==> src/rtl/cond_logic.sv <==
// cond_logic: ARM condition check on registered NZCV flags, gated PCSrc/RegWrite/MemWrite, flag register and saturating exec/skip counters
module cond_logic #(
   parameter int CNT_W = 16
) (
   input  logic             clk,
   input  logic             reset,
   input  logic             InstrValid,
   input  logic [3:0]       Cond,
   input  logic [3:0]       ALUFlags,
   input  logic [1:0]       FlagW,
   input  logic             PCS,
   input  logic             RegW,
   input  logic             MemW,
   output logic             PCSrc,
   output logic             RegWrite,
   output logic             MemWrite,
   output logic             CondEx,
   output logic [3:0]       Flags,
   output logic [CNT_W-1:0] ExecCount,
   output logic [CNT_W-1:0] SkipCount
);
   logic n, z, c, v, fire;
   assign {n, z, c, v} = Flags;
   always_comb begin
      CondEx = 1'b0;
      case (Cond)
         4'b0000: CondEx = z;
         4'b0001: CondEx = !z;
         4'b0010: CondEx = c;
         4'b0011: CondEx = !c;
         4'b0100: CondEx = n;
         4'b0101: CondEx = !n;
         4'b0110: CondEx = v;
         4'b0111: CondEx = !v;
         4'b1000: CondEx = c & !z;
         4'b1001: CondEx = !c | z;
         4'b1010: CondEx = n == v;
         4'b1011: CondEx = n != v;
         4'b1100: CondEx = !z & (n == v);
         4'b1101: CondEx = z | (n != v);
         4'b1110: CondEx = 1'b1;
         default: CondEx = 1'b0;
      endcase
   end
   assign fire     = reset & InstrValid & CondEx;
   assign PCSrc    = PCS & fire;
   assign RegWrite = RegW & fire;
   assign MemWrite = MemW & fire;
   always_ff @(posedge clk) begin
      if (!reset) begin
         Flags     <= '0;
         ExecCount <= '0;
         SkipCount <= '0;
      end else if (InstrValid) begin
         if (CondEx) begin
            if (FlagW[1]) Flags[3:2] <= ALUFlags[3:2];
            if (FlagW[0]) Flags[1:0] <= ALUFlags[1:0];
            ExecCount <= (&ExecCount) ? ExecCount : ExecCount + 1'b1;
         end else begin
            SkipCount <= (&SkipCount) ? SkipCount : SkipCount + 1'b1;
         end
      end
   end
endmodule
==> config.mk <==
export PLATFORM = asap7
export DESIGN_NAME = cond_logic
export DESIGN_NICKNAME = d
export VERILOG_FILES = /design/src/rtl/cond_logic.sv
export SDC_FILE = /design/constraint.sdc
export NUM_CORES = 1
export LEC_CHECK = 0
export ABC_AREA = 0
export BUFFER_PORTS_ARGS = -buffer_cell BUFx3_ASAP7_75t_R
export CAP_MARGIN = 25
export CORE_AREA = 1.5 1.5 10.5 10.7
export CORNER = BC
export DETAILED_ROUTE_END_ITERATION = 7
export DIE_AREA = 0 0 12 12.2
export GPL_ROUTABILITY_DRIVEN = 1
export PLACE_DENSITY = 0.65
export SYNTH_ARGS = -nofsm -noshare
export SYNTH_HDL_FRONTEND = slang
export SYNTH_SLANG_ARGS = --single-unit
==> constraint.sdc <==
# times in ps, capacitances in fF
create_clock -name clk -period 750 [get_ports clk]
set_clock_uncertainty 15 [all_clocks]
set_input_delay 37.5 -clock clk [delete_from_list [all_inputs] [get_ports clk]]
set_output_delay 37.5 -clock clk [all_outputs]
set_load 3 [all_outputs]
==> results of run 1 <==
[power breakdown]
part	internal, mW	switching (mW)	total (mW)
registers	0.0736	0.00175	0.0753
logic	0.00939	0.0145	0.0239
clock network	0.0156	0.0234	0.0390
total	0.0985	0.0396	0.138
[cells by family after synthesis]
logic type             after synthesis  share of synthesized area [%]
AND/OR/NAND/NOR                     84                          27.08
AO/OA/AOI/OAI                       67                          25.91
buffers and inverters               62                          11.35
flip-flops                          36                          35.07
XOR/XNOR                             1                         0.5845
[state kept, by name, summed over array words and instances, names as in the netlist]
name,count
Flags,4
SkipCount,16
ExecCount,16
[cell type report]
type	instances	area [sq um]
Clock buffer	8	0.6269
Tap cell	66	1.925
Inverter	50	2.202
Multi-Input combinational cell	152	16.04
Fill cell	464	43.48
Sequential cell	36	10.50
Timing Repair Buffer	59	5.103
[worst min path at each step]
stage	startpoint	end	cells past startpoint
global placement	ExecCount[15]	ExecCount[15]	1
floorplan	ExecCount[15]	ExecCount[15]	1
CTS	ALUFlags[0]	Flags[0]	4
finish	ALUFlags[0]	Flags[0]	4
detailed placement	ExecCount[15]	ExecCount[15]	1
global route	ALUFlags[3]	Flags[3]	4
[per-layer routing]
layer	vias up	routed length (um)
M3	119	274
M2	1247	253
M4	29	59
M6	0	0
M7	-	0
M5	0	28
M1	969	-
[cell usage in the layout (no fill, tap or decap)]
cell,netlist,layout
BUFx3,2,55
INVx1,49,49
DFFHQNx1,36,36
AO21x1,24,24
NAND2x1,14,14
OA211x2,14,14
AND3x1,14,14
BUFx2,6,11
OAI21x1,10,10
AND4x1,9,9
OR3x1,9,9
AOI21x1,9,9
NOR2x1,8,8
AO31x2,5,5
OR2x2,5,5
OR5x1,5,5
AND5x1,5,5
OR4x1,4,4
AND2x2,3,3
OR3x2,3,3
OA21x2,2,2
AND3x2,2,2
XNOR2x1,1,1
NOR3x1,1,1
OA31x2,1,1
INVx2,1,1
AO32x1,1,1
NAND2x2,1,1
AO21x2,1,1
NAND3x1,1,1
BUFx4f,0,1
[through the flow]
stage | setup WS, ps | area [sq um] | power [mW] | hold WS [ps] | std cells
finish | 420.7 | 36.39 | 0.1382 | 7.795 | 371
detailed placement | 464.9 | 35.47 | 0.1019 | 24.25 | 359
global placement | 464.8 | 35.47 | 0.1018 | 23.99 | 359
global route | 410.6 | 36.39 | 0.1426 | 5.362 | 371
floorplan | 472.4 | 29.93 | 0.09727 | 22.35 | 250
CTS | 420.0 | 36.39 | 0.1390 | 6.538 | 371
[critical path: stages, from the launching register on]
cell and delay, ps:
DFFHQNx1 53, XNOR2x1 25, OR4x1 28, OA31x2 19
OA21x2 21, AND2x2 22, INVx2 25, AND4x1 25
BUFx3 15
==> impl_metrics.csv, run 1 <==
group,metric,value,unit
run_status,status,"finished, final reports clean",
floorplanning,dieArea,146.4,sq um
routing,vias,2364,
floorplanning,initial_core_util,37.48,%
logic_synthesis,syn_avg_cell_area,0.1197,sq um
timing,rsz0062_at_grt,"false",
routing,wl_per_cell,1.660,um
clock_network,cts_tree,"done",
global_route,grt_most_used_layer,"M2",
placed_design,hpwl,479.7,um
logic_synthesis,syn_inst,250,
clock_network,cts_inserted_buffers,5,
worst_setup_path,reg2reg_slack,466,ps
worst_setup_path,r2r_start,"SkipCount[0]",
floorplanning,coreArea,79.87,sq um
worst_setup_path,crit_type,"register to output pin",
logic_synthesis,synthTopCellsByCount,"49 x INVx1, 36 x DFFHQNx1, 24 x AO21x1",
global_route,grt_pass1_vias,2298,
logic_synthesis,synth.distinct_cells,31,
global_route,use_m4,2.314,%
worst_setup_path,r2r-end,"SkipCount[9]",
clock_network,cts.sinks,36,
clock_network,insertion_delay,38,ps
finish,final_nets,320,
worst_setup_path,setup.worst_path.end_class,"output pin",
power,p_leak,23.01,nW
worst_setup_path,rr_worst_depth,7,
timing,worst_pin_slew,87.01,ps
global_route,use_m2,11.15,%
routing,vias_per_cell,6.372,
global_route,overflow,0,
timing,period_minus_slack,329.3,ps
clock_network,path_clk_slew,22,ps
floorplanning,rows,33,
logic_synthesis,syn_nets,266,
timing,hold_viol,0,
logic_synthesis,yosysMostFrequentCell,"INVx1",
routing,ant_nets,0,
finish,area_delta_synth_final,21.58,%
worst_setup_path,critPathMaxFanout,18,
logic_synthesis,seq_area_frac_synth,35.07,%
clock_network,cts_resized,0,
clock_network,htreeDepth,2,
logic_synthesis,ys_ff_latch,36,
floorplanning,ioPinCount,56,
worst_setup_path,start_kind,"register",
logic_synthesis,synth_top_cell_by_area,"DFFHQNx1",
worst_setup_path,cp-startpoint,"Flags[0]",
run,drv_cap,0,
floorplanning,die_w,12,um
finish,drive_above_1_share,34.43,%
global_route,grt_use_total,5.156,%
placed_design,numPortBuffers,55,
global_route,grt_pass1_wl,1.013,mm
timing,tns,0,ps
clock_network,clockBufferDepth,2,
power,peakVddDrop,1.169,mV
timing,fmax,3.037,GHz
clock_network,cts_setup_buffers,0,
routing,drt_wl_total,616,um
clock_network,cts_root_buf,"BUFx2",
global_route,grt_max_degree,39,
power,p_per_area,3797,mW/mm^2
clock_network,hold_buffers,4,
timing,finalSetupViolations,0,
worst_setup_path,cp-endpoint,"MemWrite",
worst_setup_path,required,698,ps
routing,drt_first_pass_iters,3,
routing,drt_drc_violations_left,0,
logic_synthesis,ys.flop_type,"DFFHQNx1",
timing,fin_crit_sh,43.91,%
logic_synthesis,yosys_warnings,1,
timing,finalMaxSlewViolations,0,
logic_synthesis,synth_top_cell_area_share,35.07,%
finish,final_core_util,45.56,%
logic_synthesis,synthArstFlopShare,0,%
timing,max_slew_margin,72.81,%
global_route,m3_usage,9.872,%
floorplanning,chipHeight,12.20,um
routing,drtIter0Drc,103,
placed_design,gp_congestion,0.5309,
logic_synthesis,synth.area.top_cells,"DFFHQNx1 35%, INVx1 7.2%, AO21x1 7.0%",
finish,num_antenna_cells,0,
logic_synthesis,syn-cell-area,29.93,sq um
worst_hold_path,hp-class,"input port to register",
worst_setup_path,critPathArrivalTime,277,ps
Note: power is estimated with default switching activity, not from simulation.
==> inputs of run 2 (changes only) <==
ABC_AREA = 1   (was 0)
CORE_AREA = 1.5 1.5 11.9 12.1   (was 1.5 1.5 10.5 10.7)
DIE_AREA = 0 0 13.4 13.6   (was 0 0 12 12.2)
PLACE_DENSITY = 0.63   (was 0.65)
clock period = 320 ps   (was 750 ps; I/O delays follow)
==> run 2 against run 1 <==
  * Sequential power rose by 140%
  * Critical path depth unchanged
  * Utilization decreased by 0.14 points
  * Register-to-register slack worse by 400 ps
  * Critical path type unchanged
  * Worst setup slack got worse by 400 ps
  * Cell area rose by 33%
  * Global-route usage is 0.25 points higher
==> impl_metrics.csv, run 2 <==
group,metric,value,unit
timing,fin_crit_sh,92.58,%
power,p_switching,0.1249,mW
routing,drt-m2-wl,314,um
worst_setup_path,r2r-end,"ExecCount[5]",
logic_synthesis,seq_area_frac_synth,26.48,%
global_route,grt_pass1_wl,1.273,mm
placed_design,numPortBuffers,55,
floorplanning,rows,38,
timing,max_slew_margin,56.96,%
finish,drive_above_1_share,34.81,%
finish,area_delta_synth_final,21.88,%
run_status,status,"finished, final reports clean",
global_route,grt_pass1_vias,2768,
worst_setup_path,reg2reg_slack,64,ps
worst_setup_path,critPathMaxFanout,9,
power,p_per_area,7874,mW/mm^2
power,seqPwrFrac,47.1,%
clock_network,htreeDepth,2,
worst_setup_path,rr_worst_depth,8,
clock_network,cts_inserted_buffers,5,
clock_network,cts.sinks,36,
clock_network,cts_setup_buffers,0,
logic_synthesis,syn_avg_cell_area,0.1205,sq um
routing,wl_m4,46,um
placed_design,gp_congestion,0.5188,
routing,wl_m3,375,um
floorplanning,ioPinCount,56,
routing,drt_wl_total,767,um
clock_network,path_clk_slew,25,ps
worst_setup_path,required,289,ps
finish,num_antenna_cells,0,
logic_synthesis,synth_top_cell_by_area,"DFFHQNx1",
worst_setup_path,r2r_start,"Flags[0]",
logic_synthesis,yosys_warnings,1,
routing,wl_per_cell,1.595,um
logic_synthesis,synth.distinct_cells,23,
finish,reg_top3,"ExecCount (16), SkipCount (16), Flags (4)",
worst_hold_path,hp-class,"input port to register",
finish,final_area,48.32,sq um
finish,final_cell_mix,"59 x BUFx3, 53 x NAND2x1, 45 x INVx1, 45 x OAI21x1, 38 x AOI21x1",
logic_synthesis,synth_top_cell_area_share,26.48,%
routing,drt_first_pass_iters,3,
timing,fmax,3.375,GHz
logic_synthesis,ys_ff_latch,36,
placed_design,post-place-ws,61.36,ps
timing,setup_ws,23.74,ps
routing,vias_per_cell,5.711,
worst_setup_path,setup.worst_path.end_class,"output pin",
run,drv_cap,0,
clock_network,cts_tree,"done",
timing,hold_viol,0,
logic_synthesis,synthTopCellsByCount,"53 x NAND2x1, 45 x INVx1, 45 x OAI21x1, 38 x AOI21x1, 36 x DFFHQNx1",
worst_setup_path,crit_type,"register to output pin",
power,p_leak,30.86,nW
routing,ant_nets,0,
finish,nFillCells,604,
logic_synthesis,synth.area.top_cells,"DFFHQNx1 26%, OAI21x1 13%, NAND2x1 12%",
timing,finalMaxSlewViolations,0,
timing,tns,0,ps
logic_synthesis,ys.flop_type,"DFFHQNx1",
floorplanning,die_w,13.40,um
timing,rsz0062_at_grt,"false",
timing,period_minus_slack,296.3,ps
timing,worst_pin_slew,137.7,ps
floorplanning,initial_core_util,37.27,%
placed_design,hpwl,602.5,um
timing,finalSetupViolations,0,
routing,drtIter0Drc,34,
power,fin_total_pwr,0.3805,mW
worst_hold_path,hold_start,"reset",
logic_synthesis,yosysMostFrequentCell,"NAND2x1",
finish,final_nets,421,
worst_hold_path,hold_end,"SkipCount[0]",
logic_synthesis,syn_nets,345,
logic_synthesis,syn-cell-area,39.64,sq um
timing,whs,6.908,ps
global_route,grt_max_degree,19,
worst_setup_path,critPathArrivalTime,265,ps
floorplanning,dieArea,182.2,sq um
logic_synthesis,syn_inst,329,
finish,final_common_cell,"BUFx3",
worst_setup_path,path_cells,"XNOR2x2 -> NOR2x1 -> OAI21x1 -> NAND3x1 -> OAI21x1 -> INVx1 -> AND3x1 -> BUFx3",
placed_design,dpl_cell_area,46.19,sq um
floorplanning,coreArea,106.4,sq um
routing,vias,2747,
worst_setup_path,start_kind,"register",
power,p_int,0.2555,mW
power,clkPwrFrac,27.1,%
worst_setup_path,cpMostUsedCell,"OAI21x1",
clock_network,clockBufferDepth,2,
worst_setup_path,max_stage_delay,55,ps
placed_design,dpl.cell_count,454,
global_route,grt_use_total,5.410,%
global_route,overflow,0,
power,p_sw_share,32.83,%
clock_network,cts_root_buf,"BUFx2",
routing,drt_drc_violations_left,0,
power,comb_power_share,25.8,%
worst_hold_path,holdPathStages,5,
clock_network,insertion_delay,39,ps
worst_setup_path,crit_slowest_cell,"DFFHQNx1",
floorplanning,chipHeight,13.60,um
finish,final_cells,481,
logic_synthesis,synthArstFlopShare,0,%
finish,final_core_util,45.42,%
power,peakVddDrop,2.482,mV
## run 2: layer usage
metal | track usage, % | up-vias | share of wire [%]
M6 | 0 | 0 | 0
M4 | 2.045 | 38 | 6.0
M3 | 11.15 | 91 | 49
M7 | 0 | - | 0
M2 | 11.23 | 1440 | 41
M1 | - | 1178 | -
M5 | 1.815 | 0 | 4.2
## run 2: cell type report
class,instances,area (sq um),share of cell area [%]
clock buffer,7,0.6707,1.388
inverter,53,2.435,5.039
tap,76,2.216,4.587
timing repair buffer,80,6.765,14.00
multi-input combinational,229,25.73,53.26
sequential,36,10.50,21.73
## run 2: kinds of logic after synthesis
| logic type | count (synthesis) | share of synthesized area [%] |
|---|---|---|
| xor gates and xnor gates | 22 | 8.900 |
| and+or+nand+nor | 117 | 29.94 |
| AOI/OAI and AO/OA | 90 | 26.08 |
| DFF | 36 | 26.48 |
| buffers and inverters | 64 | 8.606 |
## run 2: how the worst max path moves through the flow
stage / startpoint / to / slack (ps) / cells past startpoint
3_5_place_dp: Flags[0] / ExecCount[8] / 61 / 8
6_report: Flags[0] / PCSrc / 24 / 8
2_1_floorplan: SkipCount[0] / SkipCount[10] / 85 / 9
3_3_place_gp: Flags[0] / ExecCount[15] / 64 / 8
4_1_cts: Flags[0] / PCSrc / 22 / 8
5_1_grt: Flags[0] / PCSrc / 11 / 8
## run 2: critical path: cells and delay by family, from the launching register on
family | cells | cell delay [ps]
flip-flops | 1 | 55
AND/OR/NAND/NOR | 3 | 53
buffers and inverters | 2 | 44
AO/OA/AOI/OAI | 2 | 41
XOR/XNOR | 1 | 33
## run 2: repair_timing
item / in CTS / in global routing
resized for setup: 0 / 0
hold buffers: 20 / 0
hold endpoints to repair: 8 / 0
## run 2: power groups by stage
stage | combinational [mW] | sequential [mW] | clock, mW
3_5_place_dp | 0.0945 | 0.186 | 0
4_1_cts | 0.0995 | 0.179 | 0.106
2_1_floorplan | 0.0754 | 0.186 | 0
3_3_place_gp | 0.0943 | 0.186 | 0
6_report | 0.0983 | 0.179 | 0.103
5_1_grt | 0.104 | 0.180 | 0.111
==> inputs of run 3 (changes only) <==
RECOVER_POWER = 100   (was unset)
==> run 3 against run 2 <==
  * Combinational power shrank 2.7%
  * Total power down 0.81%
  * Non-clock buffer count unchanged
  * Cell area is 1.8% lower
  * Routed wire length did not move
  * Worst setup slack got worse by 1.0 ps
  * Fmax decreased by 0.35%
==> impl_metrics.csv, run 3 (synthesis gave the netlist of run 2 again) <==
group,metric,value,unit
timing,period_minus_slack,297.3,ps
finish,num_antenna_cells,0,
routing,wl_m3,376,um
worst_setup_path,path_delay_family,"flip-flops",
timing,max_slew_margin,56.99,%
worst_setup_path,crit_type,"register to output pin",
worst_setup_path,cpMostUsedCell,"OAI21x1",
power,p_int,0.2535,mW
global_route,grt_pass1_vias,2768,
timing,whs,6.697,ps
floorplanning,rows,38,
worst_setup_path,max_stage_delay,55,ps
power,p_leak,29.48,nW
global_route,grt_use_total,5.410,%
routing,vias,2773,
timing,finalMaxSlewViolations,0,
clock_network,cts_setup_buffers,0,
worst_setup_path,start_kind,"register",
timing,hold_viol,0,
power,p_per_area,7949,mW/mm^2
timing,tns,0,ps
routing,ant_nets,0,
worst_setup_path,crit_slowest_cell,"DFFHQNx1",
finish,final_nets,421,
routing,drt-m2-wl,307,um
clock_network,cts_tree,"done",
routing,drt_drc_violations_left,0,
clock_network,cts_root_buf,"BUFx2",
power,peakVddDrop,2.476,mV
floorplanning,die_w,13.40,um
clock_network,insertion_delay,39,ps
timing,fmax,3.364,GHz
run,drv_cap,0,
run_status,status,"finished, final reports clean",
finish,drive_above_1_share,32.10,%
floorplanning,chipHeight,13.60,um
power,p_sw_share,32.82,%
worst_setup_path,required,289,ps
floorplanning,ioPinCount,56,
power,comb_power_share,25.3,%
power,p_switching,0.1239,mW
worst_setup_path,critPathMaxFanout,9,
worst_hold_path,hp-class,"input port to register",
worst_setup_path,critPathArrivalTime,266,ps
power,clkPwrFrac,27.3,%
finish,nFillCells,611,
worst_setup_path,setup.worst_path.end_class,"output pin",
finish,area_delta_synth_final,19.75,%
routing,drt_first_pass_iters,3,
routing,wl_m4,52,um
timing,rsz0062_at_grt,"false",
worst_setup_path,critPathBufInv,2,
finish,final_cell_mix,"59 x BUFx2, 53 x INVx1, 53 x NAND2x1",
floorplanning,dieArea,182.2,sq um
global_route,grt_pass1_wl,1.273,mm
clock_network,cts.sinks,36,
clock_network,cts_resized,0,
placed_design,numPortBuffers,55,
timing,finalSetupViolations,0,
routing,drt_wl_total,767,um
finish,reg_top3,"ExecCount (16), SkipCount (16), Flags (4)",
global_route,grt_max_degree,19,
finish,final_common_cell,"BUFx2",
floorplanning,initial_core_util,37.27,%
routing,vias_per_cell,5.765,
placed_design,hpwl,602.5,um
power,seqPwrFrac,47.3,%
routing,wl_per_cell,1.595,um
clock_network,clockBufferDepth,2,
floorplanning,coreArea,106.4,sq um
clock_network,htreeDepth,2,
clock_network,cts_inserted_buffers,5,
global_route,overflow,0,
placed_design,gp_congestion,0.5188,
timing,fin_crit_sh,92.91,%
routing,drtIter0Drc,36,
worst_setup_path,path_cells,"XNOR2x2 -> NOR2x1 -> OAI21x1 -> NAND3x1 -> OAI21x1 -> INVx1 -> AND3x1 -> BUFx2",
timing,worst_pin_slew,137.6,ps
clock_network,path_clk_slew,24,ps
## run 3: cell types whose count changed in the layout (fill, tap and decap cells not counted), moves of 2 or more
| cell | previous run | this run |
|---|---|---|
| BUFx2 | 26 | 59 |
| BUFx3 | 59 | 26 |
| INVx1 | 45 | 53 |
| INVx2 | 8 | 0 |
| NOR2x1 | 30 | 32 |
| NOR2x2 | 5 | 3 |
## run 3: timing repair
action,CTS,global route
hold buffers,20,0
setup endpoints to repair,0,0
hold endpoints to repair,8,0
## run 3: tightest hold or removal path, stage by stage
cell	delay, ps
BUFx2	11
BUFx3	14
BUFx2	20
OAI21x1	7
AOI21x1	5
## run 3: power groups by stage
stage	clock [mW]	sequential (mW)	combinational [mW]
2_1_floorplan	0	0.186	0.0754
3_3_place_gp	0	0.186	0.0943
3_5_place_dp	0	0.186	0.0945
4_1_cts	0.106	0.179	0.0995
5_1_grt	0.111	0.179	0.101
6_report	0.103	0.179	0.0956
## run 3: area by class of cell
cell class              count  area [sq um]  share of cell area, %
flip-flops and latches     36         10.50                  22.11
inverters                  53         2.318                  4.883
well taps                  76         2.216                  4.668
repair buffers             80         6.284                  13.24
multi-input cells         229         25.49                  53.69
clock buffers               7        0.6707                  1.413
## run 3: final timing paths
check                     start       endpoint  slack, ps  cells after the start
hold / removal            reset  ExecCount[14]          7                      5
setup reg to reg   SkipCount[0]   SkipCount[0]         33                      8
setup / recovery       Flags[0]          PCSrc         23                      8
hold reg to reg   SkipCount[15]  SkipCount[15]         23                      1
## run 3: per-stage QoR
stage	power, mW	utilization, %	area [sq um]	setup WS (ps)	instances
detailed placement	0.2807	43.42	46.19	61.36	454
finish	0.3774	44.63	47.47	22.69	481
floorplan	0.2611	-	39.64	85.10	329
global route	0.3911	44.63	47.47	10.45	481
CTS	0.3849	45.42	48.32	21.63	481
global placement	0.2804	43.42	46.19	63.76	454
## run 3: per-layer routing
layer	track usage [%]	part of all wire [%]	vias to the layer above
M5	1.815	3.9	0
M6	0	0	0
M2	11.23	40	1454
M4	2.045	6.8	38
M1	-	-	1179
M3	11.15	49	102
M7	0	0	-
